===== src/rtl/menu_input.sv =====
// Joystick front end: synchronises and debounces button/up/down contacts,
// emits a one-cycle enter pulse and keeps the wrapping menu cursor.
module menu_input #(
   parameter int DEBOUNCE_CYCLES = 16,
   parameter int NUM_OPTIONS     = 3
) (
   input  logic       clock,
   input  logic       reset,
   input  logic       btn_raw,
   input  logic       up_raw,
   input  logic       down_raw,
   input  logic       menu_active,
   output logic       enter,
   output logic [1:0] value
);

   localparam int              CW       = $clog2(DEBOUNCE_CYCLES);
   localparam logic [CW-1:0]   CNT_LAST = CW'(DEBOUNCE_CYCLES - 1);
   localparam logic [1:0]      OPT_LAST = 2'(NUM_OPTIONS - 1);
   localparam int              BTN      = 0;
   localparam int              UP       = 1;
   localparam int              DN       = 2;

   logic [2:0]    w_raw;
   logic [2:0]    w_rise;
   logic [2:0]    r_sync1;
   logic [2:0]    r_sync2;
   logic [2:0]    r_stable;
   logic [2:0]    r_stable_prev;
   logic [CW-1:0] r_cnt [3];
   logic          r_menu_d;
   logic          r_enter;
   logic          r_up_rise;
   logic          r_down_rise;
   logic [1:0]    r_value;
   logic [1:0]    w_value_nxt;

   assign w_raw  = {down_raw, up_raw, btn_raw};
   assign w_rise = r_stable & ~r_stable_prev;

   // Any sample matching the accepted level restarts the run, so only an
   // uninterrupted run of DEBOUNCE_CYCLES differing samples flips it.
   always_ff @(posedge clock or negedge reset) begin
      if (!reset) begin
         r_sync1       <= '0;
         r_sync2       <= '0;
         r_stable      <= '0;
         r_stable_prev <= '0;
         for (int i = 0; i < 3; i++) r_cnt[i] <= '0;
      end else begin
         r_sync1       <= w_raw;
         r_sync2       <= r_sync1;
         r_stable_prev <= r_stable;
         for (int i = 0; i < 3; i++) begin
            if (r_sync2[i] == r_stable[i]) begin
               r_cnt[i] <= '0;
            end else if (r_cnt[i] == CNT_LAST) begin
               r_stable[i] <= r_sync2[i];
               r_cnt[i]    <= '0;
            end else begin
               r_cnt[i] <= r_cnt[i] + CW'(1);
            end
         end
      end
   end

   // Cursor edges are registered alongside enter, so a move lands one edge
   // after a coincident enter and the FSM latches the pre-move selection.
   always_ff @(posedge clock or negedge reset) begin
      if (!reset) begin
         r_enter     <= 1'b0;
         r_up_rise   <= 1'b0;
         r_down_rise <= 1'b0;
         r_menu_d    <= 1'b0;
         r_value     <= '0;
      end else begin
         r_enter     <= w_rise[BTN];
         r_up_rise   <= w_rise[UP];
         r_down_rise <= w_rise[DN];
         r_menu_d    <= menu_active;
         r_value     <= w_value_nxt;
      end
   end

   always_comb begin
      w_value_nxt = r_value;
      if (menu_active && !r_menu_d) begin
         w_value_nxt = '0;
      end else if (menu_active && !(r_up_rise && r_down_rise)) begin
         if (r_down_rise) begin
            w_value_nxt = (r_value == OPT_LAST) ? 2'd0 : r_value + 2'd1;
         end else if (r_up_rise) begin
            w_value_nxt = (r_value == 2'd0) ? OPT_LAST : r_value - 2'd1;
         end
      end
   end

   assign enter = r_enter;
   assign value = r_value;

endmodule


===== config.mk =====
export PLATFORM = asap7
export DESIGN_NAME = menu_input
export DESIGN_NICKNAME = d
export VERILOG_FILES = /design/src/rtl/menu_input.sv
export SDC_FILE = /design/constraint.sdc
export NUM_CORES = 1
export LEC_CHECK = 0
export ABC_AREA = 1
export BUFFER_PORTS_ARGS = -buffer_cell BUFx2_ASAP7_75t_R
export CAP_MARGIN = 20
export CORE_MARGIN = 1
export CORE_UTILIZATION = 53
export CORNER = WC
export DETAILED_ROUTE_END_ITERATION = 6
export PLACE_DENSITY = 0.76
export SLEW_MARGIN = 10
export SYNTH_ARGS = -nofsm -noshare
export SYNTH_HDL_FRONTEND = slang
export SYNTH_SLANG_ARGS = --single-unit

===== constraint.sdc =====
# times in ps, capacitances in fF
create_clock -name clock -period 275 [get_ports clock]
set_input_delay 13.75 -clock clock [delete_from_list [all_inputs] [get_ports clock]]
set_output_delay 13.75 -clock clock [all_outputs]
set_load 0.5 [all_outputs]

==> impl_metrics.yaml, run 1 <==
synth:
  synth.top_cell.area_share_pct: 58.47
  ys_top_cells_by_area: "DFFASRHQNx1, NAND2x1, INVx1"
  postSynthAreaPerCell_um2: 0.1662
  syn_area_um2: 19.45
  ys_types: 22
  async_flop_share_pct: 100.0
  synth-main-ff-cell: "DFFASRHQNx1"
  yosysWarnings: 1
  ys_ff_latch: 30
  synth_top_area_cell: "DFFASRHQNx1"
  synth_most_common_cell: "DFFASRHQNx1"
  ys_top_cells_by_count: "DFFASRHQNx1, INVx1, NAND2x1"
  ys_seq_area_share_pct: 58.47
  syn_inst: 117
sta:
  fin_crit_sh_pct: 98.55
  hold_viol_final: 0
  worst_hold_slack_ps: 9.113
  min_period_ps: 271.0
  max_slew.worst_pin.slew_ps: 192.4
  fin_skew_ps: 6.246
  rsz0062_at_grt: "true"
  finalWorstSetupSlack_ps: 3.981
  slew_headroom_pct: 39.86
  max_freq_mhz: 3690
  finalSetupViolCount: 0
  tns_ps: 0
  report.final.slew_viol_count: 0
clock_network:
  cts_tree: "done"
  cts_inserted_buffers: 5
  h-tree-depth: 2
  clkTransAtPathRegs_ps: 41
  cts_buffer_depth: 2
  clk_latency_ps: 73
  cts_root_buffer: "BUFx2"
  cts.sinks: 30
routing:
  drc_errors: 0
  drt_first_pass_iters: 4
  via_per_inst: 4.816
  finalWirelength_um: 253
  drt_first_iter_violations: 55
  wire_per_inst_um: 1.081
  ant_nets: 0
  vias: 1127
die:
  die_w_um: 8.057
  num_rows: 22
  die_h_um: 8.057
  core_um2: 35.60
  start_util_pct: 54.63
  num_io_pins: 9
  dieArea_um2: 64.92
cells_and_area:
  stdcell_count: 234
  area_growth_pct: 31.33
  antenna_cells: 0
  final_core_util_pct: 71.74
  drive_gt1_share_pct: 34.74
  nets: 195
worst_hold_path:
  hold_path_end: "r_menu_d$_DFF_PN0_"
  holdPathStages: 3
  hp-start: "menu_active"
  hold_path.class: "primary input to register"
power_and_ir_drop:
  p_per_area_nw_per_um2: 6458
  ir_worst_vdd_uv: 2325
  p_leak_uw: 0.2427
placed_design:
  place_inst: 207
  gp_congestion: 0.4713
  io_buffer_count: 8
  dp_hpwl_um: 180.2
  place_ws_ps: -5.743
worst_setup_path:
  worstPathRequired_ps: 326
  endpoint_kind: "register"
  reg2reg_setup_slack_ps: 4
  r2r_start: "r_up_rise$_DFF_PN0_"
  path_max_fanout: 4
  crit_path_start_kind: "register"
  crit_arrival_ps: 322
  r2r_cells: 4
  timing.rr.end: "value[0]$_DFFE_PN0P_"
  crit_path_start: "r_up_rise$_DFF_PN0_"
  critPathKind: "register to register"
flow_run:
  maxCapViolations: 0
run_status:
  status: "finished, final reports clean"
global_route:
  grt_util_all_layers_pct: 5.495
  grt_max_degree: 31
  grt_pass1_vias: 1109
  overflow: 0
  grt_pass1_wl_um: 456
worst max-delay path: stages, from the launching register on:
cell         delay [ps]
DFFASRHQNx1         125
XOR2x1               57
NAND2x1              28
OAI21x1              23
NOR2x2               16
sequential cells by signal, summed over array words and instances, names as in the netlist:
register	flops
r_sync1	3
r_down_rise	1
r_up_rise	1
r_cnt	12
r_sync2	3
enter	1
value	2
r_stable	3
r_menu_d	1
r_stable_prev	3
worst max-delay path by stage:
| stage | slack [ps] | to | cells past startpoint |
|---|---|---|---|
| 4_1_cts | 0.02 | value[1] | 3 |
| 6_report | 4 | value[0]$_DFFE_PN0P_ | 4 |
| 5_1_grt | -8 | value[0]$_DFFE_PN0P_ | 4 |
| 2_1_floorplan | 6 | value[0]$_DFFE_PN0P_ | 4 |
| 3_5_place_dp | -6 | value[0]$_DFFE_PN0P_ | 5 |
| 3_3_place_gp | 0.8 | value[0]$_DFFE_PN0P_ | 5 |
where the power goes:
part | leakage (uW) | switching [uW] | internal [uW] | total, uW
registers | 0.0621 | 2.78 | 69.6 | 72.5
clock network | 0.0132 | 32.2 | 38.6 | 70.8
logic | 0.167 | 12.2 | 9.28 | 21.7
total | 0.243 | 47.2 | 117 | 165
area by class of cell:
| cell class | count | area, um2 |
|---|---|---|
| timing repair buffer | 38 | 2.887 |
| tap | 44 | 1.283 |
| tie | 30 | 1.312 |
| clock buffer | 8 | 0.8165 |
| sequential | 30 | 11.37 |
| multi-input combinational | 63 | 6.911 |
| inverter | 21 | 0.9623 |
| fill | 179 | 10.06 |
cells by family after synthesis:
family | after synthesis | synth area share [%]
compound gates | 11 | 6.372
xor+xnor | 7 | 5.997
buf+inv | 23 | 6.072
flops | 30 | 58.47
other cells | 1 | 0.2249
simple gates | 45 | 22.86
metal layers:
layer	share of wire, %	wire (um)	vias to the layer above	track usage [%]
M6	0	0	0	0
M3	55	139	41	11.66
M1	-	-	457	-
M2	35	89	618	10.52
M5	2.8	7	0	2.247
M4	6.3	16	11	2.517
M7	0	0	-	0
metrics by stage:
| stage | instance area (um2) | power [uW] |
|---|---|---|
| 6_report | 25.54 | 165.0 |
| 5_1_grt | 25.54 | 170.3 |
| 4_1_cts | 25.30 | 165.5 |
| 3_5_place_dp | 23.15 | 92.86 |
| 3_3_place_gp | 23.15 | 92.44 |
| 2_1_floorplan | 20.72 | 87.17 |
placed cells by master, fill, tap and decap left out:
| master | netlist | final |
|---|---|---|
| BUFx2 | 0 | 40 |
| OAI21x1 | 6 | 6 |
| XOR2x2 | 4 | 4 |
| INVx2 | 2 | 3 |
| OA21x2 | 1 | 1 |
| OR3x1 | 2 | 2 |
| BUFx8 | 0 | 1 |
| DFFASRHQNx1 | 30 | 30 |
| AO21x1 | 1 | 1 |
| AND2x2 | 6 | 6 |
| BUFx3 | 1 | 3 |
| AND3x1 | 6 | 6 |
| NAND2x2 | 1 | 2 |
| INVx1 | 19 | 18 |
| XOR2x1 | 2 | 2 |
| XNOR2x1 | 1 | 1 |
| AND2x4 | 2 | 2 |
| TIEHIx1 | 1 | 30 |
| NOR2x1 | 5 | 5 |
| BUFx6f | 1 | 1 |
| BUFx10 | 0 | 1 |
| NAND3x1 | 3 | 3 |
| NOR2x2 | 2 | 2 |
| AOI21x1 | 3 | 3 |
| NAND2x1 | 18 | 17 |
timing repair:
item                                    4_1_cts  5_1_grt
endpoints found under the setup margin        5        3
setup buffers                                 3        3
resized for setup                             3        1
hold buffers                                 13        0
pin swaps                                     2        4
hold endpoints to repair                     36        0
No activity file was read; power rests on OpenSTA's default activity.
==> inputs of run 2 (changes only) <==
--- a/config.mk
+++ b/config.mk
@@ -8,8 +8,8 @@
 export ABC_AREA = 1
 export BUFFER_PORTS_ARGS = -buffer_cell BUFx2_ASAP7_75t_R
 export CAP_MARGIN = 20
-export CORE_MARGIN = 1
-export CORE_UTILIZATION = 53
+export CORE_MARGIN = 2.5
+export CORE_UTILIZATION = 56
 export CORNER = WC
 export DETAILED_ROUTE_END_ITERATION = 6
 export PLACE_DENSITY = 0.76
==> constraint.sdc (replaced) <==
# times in ps, capacitances in fF
create_clock -name clock -period 350 [get_ports clock]
set_input_delay 17.5 -clock clock [delete_from_list [all_inputs] [get_ports clock]]
set_output_delay 17.5 -clock clock [all_outputs]
set_load 0.5 [all_outputs]
==> impl_metrics.yaml, run 2 (synthesized netlist as in run 1, its figures left out) <==
cells_and_area:
  seq_area_um2: 11.37
  nets: 178
  final_cell_mix: "DFFASRHQNx1, TIEHIx1, BUFx2, INVx1, NAND2x1"
  drive_gt1_share_pct: 27.17
  largest_register_ffs: 12
  top_register: "r_cnt"
  multi_input_area_um2: 6.853
  final_area_um2: 24.06
  antenna_cells: 0
  area_growth_pct: 23.69
  fill_cells: 166
global_route:
  grt_max_degree: 31
  grt_pass1_wl_um: 448
  grt_pass1_vias: 1073
  grt_util_all_layers_pct: 2.804
  overflow: 0
worst_setup_path:
  worstPathRequired_ps: 400
  crit_path_start_kind: "register"
  crit_family: "flip-flops"
  critPathSlowestCell: "DFFASRHQNx1"
  path_max_fanout: 7
  crit_path_start: "r_down_rise$_DFF_PN0_"
  cp_num_buf_inv: 1
  max_stage_delay_ps: 146
  critPathKind: "register to register"
  crit_arrival_ps: 352
  endpoint_kind: "register"
  r2r_cells: 5
  r2r_start: "r_down_rise$_DFF_PN0_"
  cp_cell_sequence: "INVx1 > NAND3x1 > NAND2x1 > OAI21x1 > NOR2x2"
  reg2reg_setup_slack_ps: 48
  timing.rr.end: "value[0]$_DFFE_PN0P_"
sta:
  worst_hold_slack_ps: 12.07
  finalWorstSetupSlack_ps: 48.03
  fin_skew_ps: 6.496
  report.final.slew_viol_count: 0
  min_period_ps: 302.0
  finalSetupViolCount: 0
  slew_headroom_pct: 37.10
  tns_ps: 0
  fin_crit_sh_pct: 86.28
  max_slew.worst_pin.slew_ps: 201.3
  hold_viol_final: 0
  rsz0062_at_grt: "false"
  max_freq_mhz: 3312
clock_network:
  cts.sinks: 30
  h-tree-depth: 2
  cts_tree: "done"
  cts_root_buffer: "BUFx2"
  clk_latency_ps: 73
  cts_inserted_buffers: 5
  cts_buffer_depth: 2
  clkTransAtPathRegs_ps: 40
  cts_setup_buffers: 0
power_and_ir_drop:
  total_power_uw: 127.7
  ir_worst_vdd_uv: 3992
  p_per_area_nw_per_um2: 5307
  p_leak_uw: 0.2106
routing:
  wire_per_inst_um: 1.149
  drc_errors: 0
  drt_first_iter_violations: 18
  vias: 1114
  drt_first_pass_iters: 2
  via_per_inst: 5.181
  ant_nets: 0
  finalWirelength_um: 247
placed_design:
  placed_area_um2: 22.29
  dp_hpwl_um: 182.3
  place_ws_ps: 47.68
  io_buffer_count: 8
  gp_congestion: 0.4454
die:
  dieArea_um2: 118.7
  die_w_um: 10.89
  core_um2: 33.07
  num_rows: 21
  num_io_pins: 9
  die_h_um: 10.89
  start_util_pct: 58.82
worst_hold_path:
  hp-start: "menu_active"
  holdPathStages: 3
  hold_path_end: "r_menu_d$_DFF_PN0_"
  hold_path.class: "primary input to register"
flow_run:
  maxCapViolations: 0
run_status:
  status: "finished, final reports clean"
==> run 2: cell types whose count changed in the layout (fill, tap and decap cells not counted), sizes merged <==
cell | before | now
BUF | 46 | 29
==> run 2: worst min-delay path, cell delays in order <==
cell   delay, ps
BUFx2         23
BUFx2         38
BUFx2         34
==> run 2: area by class of cell <==
type	instances	share of cell area [%]
multi-input cells	63	28.48
clock buffers	8	3.394
flip-flops and latches	30	47.27
tie cells	30	5.455
inverters	21	3.939
well taps	42	5.091
repair buffers	21	6.364
==> run 2: metrics by stage <==
step                utilization, %  std cells
global route                 72.75        215
CTS                          72.75        215
finish                       72.75        215
detailed placement           67.42        194
floorplan                        -        146
global placement             67.42        194
==> run 2: worst max path at each step <==
stage	to	cells after the start
finish	value[0]$_DFFE_PN0P_	5
global route	value[0]$_DFFE_PN0P_	5
CTS	value[0]$_DFFE_PN0P_	5
detailed placement	value[0]$_DFFE_PN0P_	5
global placement	value[0]$_DFFE_PN0P_	5
floorplan	value[0]$_DFFE_PN0P_	4
==> run 2: report_power, final <==
part / total, uW / switching, uW / internal [uW]
clock network: 55.5 / 25.2 / 30.3
logic: 14.6 / 8.42 / 6.02
registers: 57.6 / 2.79 / 54.7
total: 128 / 36.4 / 91.0
==> run 2: repair_timing <==
item,in CTS,in global routing
gates resized for setup,0,0
hold buffers,13,0
setup endpoints to repair,0,0
hold endpoints to repair,36,0
==> run 2: layer usage <==
metal  routed length, um  up-vias  GRT usage (%)
M7                     0        -              0
M6                     0        0              0
M5                    11        0          1.150
M4                    21       10          1.860
M3                   125       37          5.274
M2                    89      645          5.508
M1                     -      422              -
==> inputs of run 3 (changes only) <==
--- a/config.mk
+++ b/config.mk
@@ -5,14 +5,13 @@
 export SDC_FILE = /design/constraint.sdc
 export NUM_CORES = 1
 export LEC_CHECK = 0
-export ABC_AREA = 1
 export BUFFER_PORTS_ARGS = -buffer_cell BUFx2_ASAP7_75t_R
 export CAP_MARGIN = 20
 export CORE_MARGIN = 2.5
 export CORE_UTILIZATION = 56
 export CORNER = WC
 export DETAILED_ROUTE_END_ITERATION = 6
-export PLACE_DENSITY = 0.76
+export PLACE_DENSITY = 0.77
 export SLEW_MARGIN = 10
 export SYNTH_ARGS = -nofsm -noshare
 export SYNTH_HDL_FRONTEND = slang
==> impl_metrics.yaml, run 3 <==
sta:
  finalSetupViolCount: 0
  min_period_ps: 312.4
  tns_ps: 0
  fin_crit_sh_pct: 89.25
  fin_skew_ps: 6.375
  hold_viol_final: 0
  rsz0062_at_grt: "false"
  max_slew.worst_pin.slew_ps: 191.5
  report.final.slew_viol_count: 0
  max_freq_mhz: 3201
  slew_headroom_pct: 40.16
clock_network:
  h-tree-depth: 2
  cts_inserted_buffers: 5
  cts.sinks: 30
  clkTransAtPathRegs_ps: 43
  cts_root_buffer: "BUFx2"
  cts_buffer_depth: 2
  clk_latency_ps: 73
  cts_tree: "done"
  cts_setup_buffers: 0
placed_design:
  dp_hpwl_um: 174.6
  io_buffer_count: 8
  placed_area_um2: 20.73
  gp_congestion: 0.4716
  place_inst: 177
global_route:
  grtUsagem3_pct: 5.286
  gr-usage-m4_pct: 2.047
  grt_max_degree: 31
  busiest_layer: "M2"
  grt_pass1_wl_um: 410
  grt_pass1_vias: 960
  grt_util_all_layers_pct: 2.827
  use_m2_pct: 5.707
  overflow: 0
routing:
  drt_first_iter_violations: 24
  wire_per_inst_um: 1.216
  vias: 1019
  drt_first_pass_iters: 3
  drc_errors: 0
  ant_nets: 0
  via_per_inst: 5.121
  finalWirelength_um: 242
worst_setup_path:
  cp_num_buf_inv: 0
  r2r_cells: 4
  critPathSlowestCell: "DFFASRHQNx1"
  path_max_fanout: 4
  crit_cells: 4
  worstPathRequired_ps: 395
  reg2reg_setup_slack_ps: 38
  cp_cell_sequence: "OR3x1 > OR2x2 > NAND2x1 > OA21x2"
  endpoint_kind: "register"
  critPathKind: "register to register"
  crit_path_start_kind: "register"
  max_stage_delay_ps: 119
  crit_arrival_ps: 357
  crit_family: "simple AND/OR/NAND/NOR gates"
synth:
  yosysWarnings: 1
  syn_inst: 100
  synth_most_common_cell: "DFFASRHQNx1"
  synth_top_area_cell: "DFFASRHQNx1"
  async_flop_share_pct: 100.0
  syn_area_um2: 17.72
  ys_seq_area_share_pct: 64.20
  ys_top_cells_by_area: "DFFASRHQNx1, XOR2x2, AND2x2"
  synth-main-ff-cell: "DFFASRHQNx1"
  synth.top_cell.area_share_pct: 64.20
  postSynthAreaPerCell_um2: 0.1772
  ys_ff_latch: 30
  ys_top_cells_by_count: "DFFASRHQNx1, INVx1, AND2x2"
  ys_types: 20
cells_and_area:
  final_cell_mix: "DFFASRHQNx1, TIEHIx1, BUFx2, INVx1, AND2x2"
  area_growth_pct: 27.41
  drive_gt1_share_pct: 35.85
  top_register: "r_cnt"
  stdcell_count: 199
  antenna_cells: 0
  nets: 164
  fill_cells: 163
  final_area_um2: 22.57
  largest_register_ffs: 12
die:
  start_util_pct: 58.98
  dieArea_um2: 112.9
  die_h_um: 10.62
  num_rows: 20
  num_io_pins: 9
  core_um2: 30.03
  die_w_um: 10.62
power_and_ir_drop:
  p_per_area_nw_per_um2: 5721
  total_power_uw: 129.1
  p_leak_uw: 0.2007
  ir_worst_vdd_uv: 4192
worst_hold_path:
  hold_path.class: "primary input to asynchronous set/reset pin"
flow_run:
  maxCapViolations: 0
run_status:
  status: "finished, final reports clean"
[run 3: cell types whose count changed after synthesis, sizes merged, moves of 3 or more]
cell	delta
NAND2	-13
INV	-6
OR3	+6
NAND3	-3
NOR2	-5
OAI21	-3
OR2	+3
[run 3: final timing paths]
check | to | from
hold / removal | r_stable_prev[0]$_DFF_PN0_ | reset
min in group clock | r_sync1[1]$_DFF_PN0_ | up_raw
setup / recovery | r_stable[1]$_DFFE_PN0P_ | r_cnt[4]$_DFF_PN0_
setup reg to reg | r_stable[1]$_DFFE_PN0P_ | r_cnt[4]$_DFF_PN0_
hold reg to reg | r_sync2[0]$_DFF_PN0_ | r_sync1[0]$_DFF_PN0_
max in group asynchronous | r_sync1[0]$_DFF_PN0_ | reset
[run 3: timing repair]
action	CTS	global route
endpoints found under the hold margin	36	0
hold buffers	14	0
gates resized for setup	0	0
[run 3: stage by stage]
step / setup slack [ps] / util (%) / hold WS, ps
after floorplan: 57.54 / - / -10.75
final: 37.63 / 75.15 / 15.36
after global routing: 29.80 / 75.15 / 11.88
after detailed placement: 46.74 / 69.03 / 24.44
after CTS: 39.42 / 75.15 / 14.13
after global placement: 53.15 / 69.03 / 24.27
[run 3: logic make-up after synthesis]
group	share of synthesized area, %
AO/OA/AOI/OAI	7.160
XOR/XNOR	6.337
buffers and inverters	3.951
flip-flops	64.20
other	0.2469
AND/OR/NAND/NOR	18.11
[run 3: worst min-delay path, stage by stage]
cell   delay (ps)
BUFx2          20
BUFx2          23
BUFx2          87
[run 3: cell type report]
| type | count | area (um2) | area share, % |
|---|---|---|---|
| tie | 30 | 1.312 | 5.814 |
| timing repair buffer | 22 | 1.604 | 7.106 |
| tap | 40 | 1.166 | 5.168 |
| multi-input combinational | 54 | 5.599 | 24.81 |
| clock buffer | 8 | 0.8165 | 3.618 |
| sequential | 30 | 11.37 | 50.39 |
| inverter | 15 | 0.6998 | 3.101 |
[run 3: power by group]
group          total, uW  switching (uW)  internal (uW)  leakage (uW)
registers           58.7            3.45           55.2        0.0615
logic               14.9            7.03           7.79         0.126
clock network       55.5            25.2           30.3        0.0132
[run 3: routing by layer]
metal	vias to the layer above	wire length, um
M1	400	-
M2	574	92
M3	37	120
M4	8	24
M5	0	4
M6	0	0
M7	-	0
